===== config.mk =====
export PLATFORM = asap7
export DESIGN_NAME = ex2_lane_complete
export DESIGN_NICKNAME = d
export VERILOG_FILES = /design/src/rtl/ex2_lane_complete_pkg.sv /design/src/rtl/ex2_lane_slot.sv /design/src/rtl/ex2_lane_complete.sv
export SDC_FILE = /design/constraint.sdc
export NUM_CORES = 1
export LEC_CHECK = 0
export ABC_AREA = 0
export BUFFER_PORTS_ARGS = -buffer_cell BUFx2_ASAP7_75t_R
export CORE_MARGIN = 1
export CORE_UTILIZATION = 48
export CORNER = TC
export CTS_BUF_LIST = BUFx8_ASAP7_75t_R
export DETAILED_ROUTE_END_ITERATION = 10
export PLACE_DENSITY = 0.83
export SLEW_MARGIN = 15
export SYNTH_ARGS = -nofsm -noshare
export SYNTH_HDL_FRONTEND = slang
export SYNTH_SLANG_ARGS = --single-unit

===== constraint.sdc =====
# times in ps, capacitances in fF
create_clock -name clock -period 680 [get_ports clock]
set_input_delay 102 -clock clock [delete_from_list [all_inputs] [get_ports clock]]
set_output_delay 102 -clock clock [all_outputs]
set_load 5 [all_outputs]

===== src/rtl/ex2_lane_complete_pkg.sv =====
// Shared definitions for the EX2 multi-lane completion stage:
// micro-op command codes, predicate modes, memory/FPU status codes, the null
// register ID, the lane class / slot state enums and the command decoders.
package ex2_lane_complete_pkg;

  localparam int unsigned CMD_W = 6;
  localparam int unsigned GR_W  = 6;

  // Null destination register: writes to it are discarded by writeback.
  localparam logic [GR_W-1:0] JX2_GR_ZZR = 6'h3F;

  // Memory / FPU status codes. Bit 1 set means "not finished yet".
  localparam logic [1:0] UMEM_OK_READY = 2'b00;
  localparam logic [1:0] UMEM_OK_OK    = 2'b01;
  localparam logic [1:0] UMEM_OK_HOLD  = 2'b10;
  localparam logic [1:0] UMEM_OK_FAULT = 2'b11;

  // Micro-op commands (opUCmd[5:0]); anything not listed decodes as NOP.
  localparam logic [CMD_W-1:0] JX2_UCMD_NOP    = 6'h00;
  localparam logic [CMD_W-1:0] JX2_UCMD_ALU3   = 6'h01;
  localparam logic [CMD_W-1:0] JX2_UCMD_UNARY  = 6'h02;
  localparam logic [CMD_W-1:0] JX2_UCMD_MOV_MR = 6'h03;
  localparam logic [CMD_W-1:0] JX2_UCMD_POPX   = 6'h04;
  localparam logic [CMD_W-1:0] JX2_UCMD_MOV_RM = 6'h05;
  localparam logic [CMD_W-1:0] JX2_UCMD_PUSHX  = 6'h06;
  localparam logic [CMD_W-1:0] JX2_UCMD_MUL3   = 6'h07;
  localparam logic [CMD_W-1:0] JX2_UCMD_FPU3   = 6'h08;
  localparam logic [CMD_W-1:0] JX2_UCMD_FIXS   = 6'h09;

  // Predicate modes (opUCmd[7:6]).
  localparam logic [1:0] PRED_ALWAYS = 2'b00;
  localparam logic [1:0] PRED_NEVER  = 2'b01;
  localparam logic [1:0] PRED_T      = 2'b10;
  localparam logic [1:0] PRED_NT     = 2'b11;

  typedef enum logic [2:0] {
    CLS_NOP,
    CLS_ALU,
    CLS_LD,
    CLS_ST,
    CLS_MUL,
    CLS_FPU
  } ex2_cls_e;

  typedef enum logic [1:0] {
    SLOT_IDLE,
    SLOT_WAIT,
    SLOT_DONE
  } slot_state_e;

  // One lane's micro-op byte.
  typedef struct packed {
    logic [1:0]       pred;
    logic [CMD_W-1:0] cmd;
  } ucmd_t;

  function automatic ex2_cls_e decode_cls(input logic [CMD_W-1:0] cmd);
    ex2_cls_e cls;
    cls = CLS_NOP;
    case (cmd)
      JX2_UCMD_ALU3, JX2_UCMD_UNARY:  cls = CLS_ALU;
      JX2_UCMD_MOV_MR, JX2_UCMD_POPX: cls = CLS_LD;
      JX2_UCMD_MOV_RM, JX2_UCMD_PUSHX: cls = CLS_ST;
      JX2_UCMD_MUL3:                  cls = CLS_MUL;
      JX2_UCMD_FPU3, JX2_UCMD_FIXS:   cls = CLS_FPU;
      default:                        cls = CLS_NOP;
    endcase
    return cls;
  endfunction

  function automatic logic pred_enable(input logic [1:0] pm, input logic t);
    logic en;
    case (pm)
      PRED_ALWAYS: en = 1'b1;
      PRED_NEVER:  en = 1'b0;
      PRED_T:      en = t;
      default:     en = !t;
    endcase
    return en;
  endfunction

  function automatic logic is_mem(input ex2_cls_e cls);
    return (cls == CLS_LD) || (cls == CLS_ST);
  endfunction

  function automatic logic cls_writes(input ex2_cls_e cls);
    return (cls == CLS_ALU) || (cls == CLS_LD) || (cls == CLS_MUL) || (cls == CLS_FPU);
  endfunction

endpackage


===== src/rtl/ex2_lane_slot.sv =====
// One EX2 lane: completion check, IDLE/WAIT/DONE FSM and the capture buffer
// that holds a finished result while other lanes keep the pipeline stalled.
// Ports:
//   clock, reset      core clock, synchronous active-high reset
//   cls_i             lane class, already masked by predication/flush
//   ex_hold_i         pipeline-wide hold (combinational, this cycle)
//   hold_cyc_i        shared hold cycle counter
//   mem_busy_i        memDataOK[1]; fpu_ok_i FPU status; mul_ext_i opUIxt[1:0]
//   id_i, *_i         destination ID and candidate results
//   hold_req_c_o      lane still needs the pipeline held
//   wb_id_c_o/val_c_o writeback ID/value (buffer when DONE, else live)
// Build option: JX2_EX2_LD1CYC_EN lets LD/ST finish in their first cycle.
module ex2_lane_slot
  import ex2_lane_complete_pkg::*;
#(
  parameter int unsigned DW      = 64,
  parameter int unsigned HCW     = 4,
  parameter int unsigned MUL_LAT = 3
) (
  input  logic            clock,
  input  logic            reset,
  input  ex2_cls_e        cls_i,
  input  logic            ex_hold_i,
  input  logic [HCW-1:0]  hold_cyc_i,
  input  logic            mem_busy_i,
  input  logic [1:0]      fpu_ok_i,
  input  logic [1:0]      mul_ext_i,
  input  logic [GR_W-1:0] id_i,
  input  logic [DW-1:0]   alu_i,
  input  logic [DW-1:0]   mul_i,
  input  logic [DW-1:0]   fpu_i,
  input  logic [DW-1:0]   mem_i,
  output logic            hold_req_c_o,
  output logic [GR_W-1:0] wb_id_c_o,
  output logic [DW-1:0]   wb_val_c_o
);

  slot_state_e     state_q, state_d;
  logic [GR_W-1:0] cap_id_q, cap_id_d;
  logic [DW-1:0]   cap_val_q, cap_val_d;
  logic            complete_c;
  logic [GR_W-1:0] live_id_c;
  logic [DW-1:0]   live_val_c;

  // Per-class completion test.
  always_comb begin
    complete_c = 1'b1;
    case (cls_i)
      CLS_NOP, CLS_ALU: complete_c = 1'b1;
      CLS_MUL:          complete_c = (hold_cyc_i == HCW'(MUL_LAT));
      CLS_FPU:          complete_c = (fpu_ok_i == UMEM_OK_OK);
`ifdef JX2_EX2_LD1CYC_EN
      CLS_LD, CLS_ST:   complete_c = !mem_busy_i;
`else
      // First cycle of a memory op always stalls (minimum latency of one).
      CLS_LD, CLS_ST:   complete_c = !mem_busy_i && (hold_cyc_i != '0);
`endif
      default:          complete_c = 1'b1;
    endcase
  end

  // Live result select; MUL narrows to 32 bits unless ixt asks for the full product.
  always_comb begin
    live_val_c = '0;
    case (cls_i)
      CLS_ALU: live_val_c = alu_i;
      CLS_LD:  live_val_c = mem_i;
      CLS_FPU: live_val_c = fpu_i;
      CLS_MUL: begin
        case (mul_ext_i)
          2'b00:   live_val_c = DW'($signed(mul_i[31:0]));
          2'b01:   live_val_c = DW'(mul_i[31:0]);
          default: live_val_c = mul_i;
        endcase
      end
      default: live_val_c = '0;
    endcase
    live_id_c = cls_writes(cls_i) ? id_i : JX2_GR_ZZR;
  end

  // Next state: capture on completion while someone else still holds.
  always_comb begin
    state_d   = state_q;
    cap_id_d  = cap_id_q;
    cap_val_d = cap_val_q;
    case (state_q)
      SLOT_IDLE, SLOT_WAIT: begin
        if (!ex_hold_i) begin
          state_d = SLOT_IDLE;
        end else if (complete_c) begin
          state_d   = SLOT_DONE;
          cap_id_d  = live_id_c;
          cap_val_d = live_val_c;
        end else begin
          state_d = SLOT_WAIT;
        end
      end
      SLOT_DONE: begin
        if (!ex_hold_i) state_d = SLOT_IDLE;
      end
      default: state_d = SLOT_IDLE;
    endcase
  end

  always_ff @(posedge clock) begin
    if (reset) begin
      state_q   <= SLOT_IDLE;
      cap_id_q  <= JX2_GR_ZZR;
      cap_val_q <= '0;
    end else begin
      state_q   <= state_d;
      cap_id_q  <= cap_id_d;
      cap_val_q <= cap_val_d;
    end
  end

  assign hold_req_c_o = !complete_c && (state_q != SLOT_DONE);
  assign wb_id_c_o    = (state_q == SLOT_DONE) ? cap_id_q  : live_id_c;
  assign wb_val_c_o   = (state_q == SLOT_DONE) ? cap_val_q : live_val_c;

endmodule


===== src/rtl/ex2_lane_complete.sv =====
// EX2 completion stage for LANES parallel micro-ops: decodes/predicates each
// lane, runs one ex2_lane_slot per lane, raises the shared exHold, keeps the
// hold cycle counter and the sticky fault/timeout flags, and registers the
// writeback ID/value for every lane.
// Ports:
//   clock, reset        core clock, synchronous active-high reset
//   opUCmd, opUIxt      per-lane micro-op and extended bits (8 bits each)
//   opBraFlush          disables every lane
//   regInLastSr         SR snapshot, bit 0 = T for predication
//   regIdRm             per-lane destination IDs
//   regValAluRes/MulRes/regFpuGRn, regFpuOK  per-lane unit results/status
//   memDataIn, memDataOK  load data and status (lane 0 only)
//   exHold              combinational stall request
//   regIdRn2, regValRn2 registered writeback IDs/values
//   exFault, exTimeout  sticky flags
// Build option: JX2_EX2_LD1CYC_EN (single-cycle LD/ST completion).
module ex2_lane_complete
  import ex2_lane_complete_pkg::*;
#(
  parameter int unsigned LANES    = 2,
  parameter int unsigned DW       = 64,
  parameter int unsigned MUL_LAT  = 3,
  parameter int unsigned HOLD_MAX = 15
) (
  input  logic                 clock,
  input  logic                 reset,
  input  logic [8*LANES-1:0]   opUCmd,
  input  logic [8*LANES-1:0]   opUIxt,
  input  logic                 opBraFlush,
  input  logic [7:0]           regInLastSr,
  input  logic [6*LANES-1:0]   regIdRm,
  input  logic [DW*LANES-1:0]  regValAluRes,
  input  logic [DW*LANES-1:0]  regValMulRes,
  input  logic [DW*LANES-1:0]  regFpuGRn,
  input  logic [2*LANES-1:0]   regFpuOK,
  input  logic [DW-1:0]        memDataIn,
  input  logic [1:0]           memDataOK,
  output logic                 exHold,
  output logic [6*LANES-1:0]   regIdRn2,
  output logic [DW*LANES-1:0]  regValRn2,
  output logic                 exFault,
  output logic                 exTimeout
);

  localparam int unsigned HCW = $clog2(HOLD_MAX + 1);

  logic [HCW-1:0]        hold_cyc_q, hold_cyc_d;
  logic                  ex_fault_q, ex_fault_d;
  logic                  ex_timeout_q, ex_timeout_d;
  logic [6*LANES-1:0]    reg_id_rn2_q, reg_id_rn2_d;
  logic [DW*LANES-1:0]   reg_val_rn2_q, reg_val_rn2_d;
  logic [LANES-1:0]      hold_req_c;
  logic [6*LANES-1:0]    wb_id_c;
  logic [DW*LANES-1:0]   wb_val_c;
  logic                  lane0_mem_c;
  logic                  unused_inputs;

  // Only T and ixt[1:0] are consumed here.
  assign unused_inputs = ^{regInLastSr[7:1], opUIxt};

  for (genvar i = 0; i < LANES; i++) begin : g_lane
    ucmd_t    ucmd;
    ex2_cls_e raw_cls;
    ex2_cls_e cls;
    logic     en;

    assign ucmd    = opUCmd[8*i +: 8];
    assign en      = pred_enable(ucmd.pred, regInLastSr[0]) && !opBraFlush;
    assign raw_cls = decode_cls(ucmd.cmd);

    // Memory ports exist only on lane 0; elsewhere a memory op becomes a NOP.
    always_comb begin
      cls = CLS_NOP;
      if (en && !((i != 0) && is_mem(raw_cls))) cls = raw_cls;
    end

    if (i == 0) begin : g_lane0
      assign lane0_mem_c = is_mem(cls);
    end else begin : g_memchk
`ifndef SYNTHESIS
      always_ff @(posedge clock) begin
        if (!reset && en && is_mem(raw_cls))
          $warning("ex2_lane_complete: memory op on lane %0d dropped", i);
      end
`endif
    end

    ex2_lane_slot #(
      .DW      (DW),
      .HCW     (HCW),
      .MUL_LAT (MUL_LAT)
    ) u_slot (
      .clock        (clock),
      .reset        (reset),
      .cls_i        (cls),
      .ex_hold_i    (exHold),
      .hold_cyc_i   (hold_cyc_q),
      .mem_busy_i   (memDataOK[1]),
      .fpu_ok_i     (regFpuOK[2*i +: 2]),
      .mul_ext_i    (opUIxt[8*i +: 2]),
      .id_i         (regIdRm[6*i +: 6]),
      .alu_i        (regValAluRes[DW*i +: DW]),
      .mul_i        (regValMulRes[DW*i +: DW]),
      .fpu_i        (regFpuGRn[DW*i +: DW]),
      .mem_i        (memDataIn),
      .hold_req_c_o (hold_req_c[i]),
      .wb_id_c_o    (wb_id_c[6*i +: 6]),
      .wb_val_c_o   (wb_val_c[DW*i +: DW])
    );
  end

  // A latched fault keeps the pipeline stalled; reset drops the hold at once.
  assign exHold = !reset && ((|hold_req_c) || ex_fault_q);

  always_comb begin
    hold_cyc_d    = '0;
    ex_fault_d    = ex_fault_q;
    ex_timeout_d  = ex_timeout_q;
    reg_id_rn2_d  = {LANES{JX2_GR_ZZR}};
    reg_val_rn2_d = '0;

    if (exHold) begin
      hold_cyc_d = (hold_cyc_q == HCW'(HOLD_MAX)) ? hold_cyc_q : hold_cyc_q + HCW'(1);
    end
    if (lane0_mem_c && (memDataOK == UMEM_OK_FAULT)) ex_fault_d = 1'b1;
    if (hold_cyc_d == HCW'(HOLD_MAX)) ex_timeout_d = 1'b1;

    // All lanes write back together or not at all.
    if (!exHold) begin
      reg_id_rn2_d  = wb_id_c;
      reg_val_rn2_d = wb_val_c;
    end
  end

  always_ff @(posedge clock) begin
    if (reset) begin
      hold_cyc_q    <= '0;
      ex_fault_q    <= 1'b0;
      ex_timeout_q  <= 1'b0;
      reg_id_rn2_q  <= {LANES{JX2_GR_ZZR}};
      reg_val_rn2_q <= '0;
    end else begin
      hold_cyc_q    <= hold_cyc_d;
      ex_fault_q    <= ex_fault_d;
      ex_timeout_q  <= ex_timeout_d;
      reg_id_rn2_q  <= reg_id_rn2_d;
      reg_val_rn2_q <= reg_val_rn2_d;
    end
  end

  assign regIdRn2  = reg_id_rn2_q;
  assign regValRn2 = reg_val_rn2_q;
  assign exFault   = ex_fault_q;
  assign exTimeout = ex_timeout_q;

endmodule

==> impl_metrics.json, run 1 <==
{
  "drive_gt1_share_pct": 47.2,
  "yosysTopAreaCellShare_pct": 38.4,
  "tns_ps": 0,
  "clk_pin_slew_worst_paths_ps": 16,
  "worstHoldStart": "g_lane[1].u_slot.state_q[1]$_SDFFE_PP0P_",
  "drv_slew": 0,
  "clk_latency_ps": 82,
  "synth-seq-area-share_pct": 38.4,
  "slew-limit-headroom_pct": 19.2,
  "gp_congestion": 0.601,
  "avgSynthCellArea_um2": 0.131,
  "avgViaCountPerCell": 8.06,
  "yosysWarnings": 1,
  "grt_max_degree": 141,
  "placed_cell_area_um2": 257,
  "cts_resized": 0,
  "clock_tree.root_cell": "BUFx8",
  "cp-startpoint": "hold_cyc_q[1]$_SDFF_PP0_",
  "peakVddDrop_mv": 2.15,
  "vias": 19100,
  "num-nets-final": 2695,
  "ctsHoldBuffers": 0,
  "grt_pass1_vias": 17500,
  "grt_usage_pct": 13.1,
  "multi_input_area_um2": 110,
  "synth_top_area_cell": "DFFHQNx1",
  "power_density_mw_per_mm2": 3930,
  "status": "finished, final reports clean",
  "netlist_area_um2": 220,
  "max_freq_ghz": 1.84,
  "endpoint_kind": "primary output",
  "seqCellArea_um2": 84.6,
  "min_path_type": "register to register",
  "start_kind": "register",
  "rows": 78,
  "post_synth_main_area_contributors": "DFFHQNx1 38%, OA211x2 13%, NAND2x1 7.6%",
  "cp_max_fo": 17,
  "tightest_slew_ps": 258,
  "antenna_cells": 0,
  "final_cells": 2365,
  "cts_setup_buffers": 0,
  "reg2reg_from": "hold_cyc_q[0]$_SDFF_PP0_",
  "synth.distinct_cells": 37,
  "critical_path_required_ps": 578,
  "rsz0062_at_grt": "false",
  "clock_path_buffers": 3,
  "die_h_um": 23.4,
  "finalSetupViolations": 0,
  "fin_crit_ps": 542,
  "syn_to_final_growth_pct": 20.9,
  "ioPinCount": 652,
  "cts_max_level": 2,
  "start_util_pct": 49.0,
  "yosys_register_bits": 290,
  "synthCells": 1677,
  "hpwl_um": 4460,
  "netlist_top_cells_count": "290 x DFFHQNx1, 247 x OA211x2, 219 x INVx1",
  "place_inst": 2304,
  "period_share_pct": 79.8,
  "synth_nets": 2186,
  "drt_pre_antenna_iters": 4,
  "grt_overflow_total": 0,
  "ant_nets": 0,
  "initialDrtViolationCount": 726,
  "cts_buffers": 35,
  "synth_ff_type": "DFFHQNx1",
  "fp.dieW_um": 23.4,
  "finalHoldViolCount": 0,
  "cts_tree": "done",
  "fp.coreArea_um2": 449,
  "die-area_um2": 548,
  "stdcell_area_um2": 266,
  "drt-wirelength-per-cell_um": 2.64,
  "drv_cap": 0,
  "p_leak_uw": 0.264,
  "arrival_ps": 440,
  "cts_num_sinks": 290,
  "yosysMostFrequentCell": "DFFHQNx1",
  "drc": 0,
  "fin_util_pct": 59.2,
  "wirelength_um": 6230,
  "grt_pass1_wl_um": 9430,
  "critPathKind": "register to primary output",
  "fillers": 2139,
  "io_buffers": 632,
  "clock_skew_ps": 5.23,
  "rrSetupSlack_ps": 178,
  "async_flop_share_pct": 0
}
==> worst paths after layout <==
path | end | cells past startpoint
setup reg to reg | regValRn2[62]$_SDFF_PP0_ | 7
hold / removal | g_lane[1].u_slot.state_q[0]$_SDFFE_PP0P_ | 1
hold reg to reg | g_lane[1].u_slot.state_q[0]$_SDFFE_PP0P_ | 1
setup / recovery | exHold | 8
==> power by group <==
group / internal (uW) / switching (uW) / leakage (uW)
clock network: 224 / 180 / 0.0112
logic: 63.9 / 57.2 / 0.189
registers: 518 / 3.04 / 0.0634
total: 805 / 240 / 0.264
==> stage by stage <==
step	setup WS, ps	power [uW]	hold WS [ps]
4_1_cts	136	1050	51.3
3_5_place_dp	112	657	54.5
5_1_grt	116	1070	52.5
2_1_floorplan	229	606	53.0
3_3_place_gp	120	656	53.6
6_report	138	1050	52.6
==> registers in the layout, indices dropped and copies added, names as in the netlist <==
signal / count
hold_cyc_q: 4
regValRn2: 128
g_lane.u_slot.cap_val_q: 128
g_lane.u_slot.state_q: 4
g_lane.u_slot.cap_id_q: 12
exFault: 1
exTimeout: 1
regIdRn2: 12
==> per-layer routing <==
metal,wire (um),GRT usage [%],vias to the layer above
M1,-,-,7168
M2,2010,28.4,9755
M3,2780,24.7,1768
M4,1040,6.58,359
M5,405,4.91,2
M6,0,0,2
M7,0,0,-
==> critical path: stages (launching register included) <==
cell	delay [ps]
DFFHQNx1	70
OR2x2	37
OR5x1	47
AND5x1	27
OA21x2	23
AO211x2	29
NAND2x1	22
INVx2	48
BUFx2	46
==> final cells by class <==
type	instances	area share (%)
clock inverters	16	0.318
inverters	220	3.64
clock buffers	44	2.90
flip-flops and latches	290	31.8
multi-input cells	986	41.4
repair buffers	653	18.3
well taps	156	1.71
==> layout by cell type, fill, tap and decap left out, types with 3 or more instances in the layout <==
| cell | Yosys | routed |
|---|---|---|
| AND2x2 | 4 | 4 |
| AND3x1 | 37 | 37 |
| AND4x1 | 6 | 6 |
| AO21x1 | 114 | 114 |
| AO221x1 | 94 | 93 |
| AO222x2 | 6 | 6 |
| AO22x1 | 13 | 13 |
| AO31x2 | 18 | 18 |
| AO32x1 | 84 | 84 |
| AOI211x1 | 13 | 13 |
| AOI221x1 | 12 | 12 |
| BUFx2 | 157 | 632 |
| BUFx3 | 6 | 17 |
| BUFx8 | 0 | 44 |
| DFFHQNx1 | 290 | 290 |
| INVx1 | 219 | 226 |
| INVx2 | 1 | 7 |
| INVx3 | 0 | 3 |
| NAND2x1 | 191 | 191 |
| NOR2x1 | 3 | 3 |
| NOR3x1 | 3 | 3 |
| OA211x2 | 247 | 247 |
| OA21x2 | 11 | 11 |
| OAI21x1 | 4 | 4 |
| OR2x2 | 39 | 39 |
| OR3x1 | 28 | 28 |
| OR4x1 | 38 | 38 |
| OR5x1 | 8 | 8 |
==> cell families (layout without fill, tap and decap cells) <==
group,count (synthesis),after routing,share of synthesized area [%]
compound gates,621,621,34.8
xor+xnor,4,4,0.292
buf+inv,401,933,11.6
flops,290,290,38.4
simple gates,361,361,14.9
Note: power is estimated with default switching activity, not from simulation.
==> run 2, diff against run 1 <==
- clock period: 680 -> 550 ps (I/O delays scaled with it)
==> impl_metrics.json, run 2 (synthesis results as in run 1) <==
{
  "max_freq_ghz": 1.94,
  "start_kind": "register",
  "final_cells": 2375,
  "power.share.sequential_pct": 49.9,
  "drive_gt1_share_pct": 47.3,
  "grt_pass1_wl_um": 9420,
  "status": "finished, final reports clean",
  "io_buffers": 632,
  "ctsHoldBuffers": 0,
  "die-area_um2": 548,
  "clock_path_buffers": 3,
  "drt_pre_antenna_iters": 4,
  "drv_cap": 0,
  "power_frac_clock_pct": 38.4,
  "fp.coreArea_um2": 449,
  "grt_usage_pct": 13.1,
  "period_share_pct": 93.9,
  "peakVddDrop_mv": 2.56,
  "antenna_cells": 0,
  "grt_pass1_vias": 17600,
  "clk_latency_ps": 83,
  "finalSetupViolations": 0,
  "power.internal_uw": 997,
  "clock_tree.root_cell": "BUFx8",
  "place_inst": 2314,
  "switching_share_pct": 22.9,
  "drc": 0,
  "hpwl_um": 4530,
  "clk_pin_slew_worst_paths_ps": 15,
  "min_path_type": "input pin to register",
  "vias": 19200,
  "rsz0062_at_grt": "false",
  "initialDrtViolationCount": 700,
  "route.m3.wl_um": 2770,
  "power.switching_uw": 295,
  "syn_to_final_growth_pct": 21.1,
  "cts_resized": 0,
  "endpoint_kind": "primary output",
  "die_h_um": 23.4,
  "drt-wirelength-per-cell_um": 2.64,
  "combPwrFrac_pct": 11.7,
  "arrival_ps": 434,
  "wirelength_um": 6270,
  "avgViaCountPerCell": 8.09,
  "critPathKind": "register to primary output",
  "cp_max_fo": 17,
  "gp_congestion": 0.604,
  "fin_crit_ps": 516,
  "tns_ps": 0,
  "cts_buffers": 36,
  "fp.dieW_um": 23.4,
  "m4_length_um": 1040,
  "critical_path_required_ps": 468,
  "drv_slew": 0,
  "cts_tree": "done",
  "ant_nets": 0,
  "slew-limit-headroom_pct": 26.6,
  "fillers": 2182,
  "finalHoldViolCount": 0,
  "tightest_slew_ps": 235,
  "grt_max_degree": 82,
  "cts_setup_buffers": 0,
  "final_cell_mix": "632 x BUFx2, 290 x DFFHQNx1, 247 x OA211x2",
  "mostFrequentLayoutCell": "BUFx2",
  "start_util_pct": 49.0,
  "ioPinCount": 652,
  "m2_length_um": 2030,
  "p_leak_uw": 0.264,
  "clock_skew_ps": 5.46,
  "grt_overflow_total": 0,
  "cts_max_level": 2,
  "cts_num_sinks": 290,
  "rows": 78,
  "power_density_mw_per_mm2": 4850,
  "num-nets-final": 2705
}
## run 2: changes by cell type in the layout (fill, tap and decap cells not counted), sizes merged
| cell | previous run | this run |
|---|---|---|
| BUF | 697 | 706 |
| INV | 236 | 237 |
## run 2: path summary, 6_finish.rpt
path                                       startpoint                                     endpoint  slack [ps]  cells past startpoint
max                          hold_cyc_q[1]$_SDFF_PP0_                                       exHold          34                      8
max reg2reg                  hold_cyc_q[0]$_SDFF_PP0_  g_lane[1].u_slot.cap_val_q[43]$_SDFFE_PP0P_         102                      9
min                                     regFpuGRn[94]  g_lane[1].u_slot.cap_val_q[30]$_SDFFE_PP0P_          35                      3
min reg2reg  g_lane[1].u_slot.state_q[1]$_SDFFE_PP0P_     g_lane[1].u_slot.state_q[0]$_SDFFE_PP0P_          56                      1
## run 2: power by group through the flow
| stage | Sequential [uW] | Combinational [uW] | Clock [uW] |
|---|---|---|---|
| after floorplan | 664 | 86.2 | 0 |
| after detailed placement | 664 | 150 | 0 |
| after CTS | 645 | 151 | 502 |
| final | 644 | 152 | 496 |
| after global routing | 644 | 157 | 526 |
| after global placement | 664 | 148 | 0 |
## run 2: area by class of cell
class / instances / area [um2] / share of cell area, %
Sequential cell: 290 / 84.6 / 31.8
Multi-Input combinational cell: 986 / 110 / 41.3
Inverter: 220 / 9.67 / 3.63
Timing Repair Buffer: 662 / 49.0 / 18.4
Clock inverter: 17 / 0.860 / 0.323
Tap cell: 156 / 4.55 / 1.71
Clock buffer: 44 / 7.70 / 2.89
## run 2: per-layer routing
metal,share of wire (%),track usage [%]
M2,32,28.2
M3,44,24.7
M4,17,6.43
M5,6.6,4.99
M6,0.048,0
M7,0,0
## run 2: worst max-delay path: stages (launching register included)
cell and delay [ps]:
DFFHQNx1 70, OR2x2 36, OR5x1 48, AND5x1 27
OA21x2 23, AO211x2 29, NAND2x1 23, INVx2 41
BUFx2 45
## run 2: metrics by stage
step	power (uW)	area, um2	util, %	setup slack (ps)	hold slack [ps]
2_1_floorplan	750	220	-	138	53.0
3_3_place_gp	812	258	57.4	74.9	54.4
3_5_place_dp	814	258	57.4	70.8	55.0
4_1_cts	1300	266	59.3	34.7	31.0
5_1_grt	1330	266	59.3	18.9	30.5
6_report	1290	266	59.3	33.8	34.8
==> run 3, diff against run 2 <==
- ABC_AREA: 0 -> 1
- CORE_ASPECT_RATIO: unset -> 1.1
- PLACE_DENSITY: 0.83 -> 0.82
==> impl_metrics.json, run 3 <==
{
  "final_cell_mix": "631 x BUFx2, 374 x NAND2x1, 368 x INVx1",
  "ioPinCount": 652,
  "synth.distinct_cells": 29,
  "die-area_um2": 618,
  "finalSetupViolations": 0,
  "netlist_top_cells_count": "374 x NAND2x1, 361 x INVx1, 290 x DFFHQNx1",
  "initialDrtViolationCount": 439,
  "clock_skew_ps": 5.21,
  "period_share_pct": 91.0,
  "fp.coreArea_um2": 517,
  "avgViaCountPerCell": 7.22,
  "cts_setup_buffers": 0,
  "cts_tree": "done",
  "tightest_slew_ps": 304,
  "power_density_mw_per_mm2": 4280,
  "clk_latency_ps": 83,
  "grt_max_degree": 71,
  "synthCells": 2112,
  "m4_length_um": 1060,
  "tns_ps": 0,
  "path_cells": "INVx1 > AND2x2 > INVx3 > NAND2x1 > AOI21x1 > BUFx2",
  "rrSetupSlack_ps": 69,
  "ctsHoldBuffers": 0,
  "grt_pass1_vias": 20000,
  "synth_top_area_cell": "DFFHQNx1",
  "hpwl_um": 5240,
  "start_kind": "register",
  "grt_usage_pct": 12.9,
  "r2r_cells": 9,
  "yosysTopAreaCellShare_pct": 33.7,
  "mostFrequentLayoutCell": "BUFx2",
  "start_util_pct": 48.5,
  "rows": 88,
  "synth-seq-area-share_pct": 33.7,
  "fin_crit_ps": 501,
  "drive_gt1_share_pct": 30.2,
  "drv_slew": 0,
  "totalPowerFinal_uw": 1290,
  "fillers": 2565,
  "vias": 20600,
  "post_synth_main_area_contributors": "DFFHQNx1 34%, NAND2x1 13%, AOI21x1 12%",
  "synth_nets": 2621,
  "yosysWarnings": 1,
  "p_leak_uw": 0.283,
  "status": "finished, final reports clean",
  "num-nets-final": 3163,
  "peakVddDrop_mv": 3.44,
  "syn_to_final_growth_pct": 20.2,
  "netlist_area_um2": 251,
  "avgSynthCellArea_um2": 0.119,
  "ant_nets": 0,
  "wirelength_um": 6780,
  "die_h_um": 26.0,
  "grt_pass1_wl_um": 10300,
  "drt_pre_antenna_iters": 4,
  "cp_max_fo": 19,
  "async_flop_share_pct": 0,
  "slowest_stage": "AND2x2",
  "synth_ff_type": "DFFHQNx1",
  "m2_length_um": 2100,
  "endpoint_kind": "primary output",
  "cts_resized": 0,
  "yosys_register_bits": 290,
  "cts_max_level": 2,
  "critPathKind": "register to primary output",
  "clock_tree.root_cell": "BUFx8",
  "arrival_ps": 418,
  "rsz0062_at_grt": "false",
  "antenna_cells": 0,
  "finalHoldViolCount": 0,
  "clk_pin_slew_worst_paths_ps": 15,
  "cpPeakStageDelay_ps": 78,
  "place_inst": 2792,
  "drt-wirelength-per-cell_um": 2.38,
  "max_freq_ghz": 2.00,
  "clock_path_buffers": 3,
  "grt_overflow_total": 0,
  "hold_path_depth": 5,
  "reg2reg_to": "g_lane[0].u_slot.cap_val_q[46]$_SDFFE_PP0P_",
  "cts_num_sinks": 290,
  "route.m3.wl_um": 3250,
  "gp_congestion": 0.637,
  "reg2reg_from": "g_lane[0].u_slot.state_q[1]$_SDFFE_PP0P_",
  "min_path_type": "input pin to register",
  "io_buffers": 632,
  "slew-limit-headroom_pct": 5.08,
  "drv_cap": 0,
  "cts_buffers": 36,
  "worstHoldStart": "regIdRm[4]",
  "yosysMostFrequentCell": "NAND2x1",
  "critical_path_required_ps": 468,
  "drc": 0,
  "fp.dieW_um": 23.8,
  "final_cells": 2851,
  "min_to": "g_lane[0].u_slot.cap_id_q[4]$_SDFFE_PP1P_"
}
-- run 3: cell count changes after synthesis, moves of 57 or more --
cell and delta:
AOI21x1 +246, INVx1 +142, OAI21x1 +164, AND2x2 +57, AO32x1 -76, NAND2x1 +183, AO22x1 +78, OA211x2 -246
-- run 3: layout make-up --
type | count | area [um2] | share of cell area [%]
timing repair buffer | 673 | 50.9 | 16.9
tap | 176 | 5.13 | 1.70
clock buffer | 42 | 7.35 | 2.44
sequential | 290 | 84.6 | 28.1
clock inverter | 17 | 0.860 | 0.285
inverter | 365 | 16.2 | 5.36
multi-input combinational | 1288 | 136 | 45.3
-- run 3: worst max path at each step --
| stage | from | to | slack (ps) |
|---|---|---|---|
| floorplan | opUCmd[9] | g_lane[0].u_slot.cap_val_q[10]$_SDFFE_PP0P_ | 152 |
| global placement | opUCmd[2] | g_lane[0].u_slot.cap_val_q[57]$_SDFFE_PP0P_ | 55 |
| detailed placement | opUCmd[2] | g_lane[0].u_slot.cap_val_q[49]$_SDFFE_PP0P_ | 38 |
| CTS | g_lane[0].u_slot.state_q[1]$_SDFFE_PP0P_ | exHold | 47 |
| global route | g_lane[0].u_slot.state_q[1]$_SDFFE_PP0P_ | exHold | 33 |
| finish | g_lane[0].u_slot.state_q[1]$_SDFFE_PP0P_ | exHold | 49 |
-- run 3: worst max-delay path, delay by kind of cell (launching register included) --
family          cells  cell delay [ps]
compound gates      1               42
buf+inv             3              120
flops               1               67
simple gates        2              100
-- run 3: kinds of logic after synthesis --
logic type | Yosys count | synth area share [%]
AOI/OAI and AO/OA | 712 | 33.4
buffers and inverters | 534 | 11.9
DFF | 290 | 33.7
and+or+nand+nor | 576 | 21.0
-- run 3: power breakdown --
group / leakage, uW / internal, uW / total, uW / switching (uW)
Combinational: 0.209 / 74.0 / 166 / 91.6
Clock: 0.0107 / 264 / 488 / 223
Sequential: 0.0633 / 634 / 635 / 1.48
-- run 3: per-layer routing --
| metal | share of wire [%] | global-route usage (%) |
|---|---|---|
| M3 | 48 | 26.5 |
| M6 | 0 | 0 |
| M2 | 31 | 25.7 |
| M7 | 0 | 0 |
| M5 | 5.5 | 4.17 |
| M4 | 16 | 6.40 |
-- run 3: metrics by stage --
| stage | area [um2] | worst slack [ps] | utilization [%] | hold slack, ps |
|---|---|---|---|---|
| after floorplan | 251 | 152 | - | 52.0 |
| after global placement | 293 | 54.6 | 56.7 | 54.2 |
| after detailed placement | 293 | 38.2 | 56.7 | 53.8 |
| after CTS | 301 | 47.2 | 58.3 | 34.5 |
| after global routing | 301 | 32.9 | 58.3 | 34.0 |
| final | 301 | 49.2 | 58.3 | 39.6 |
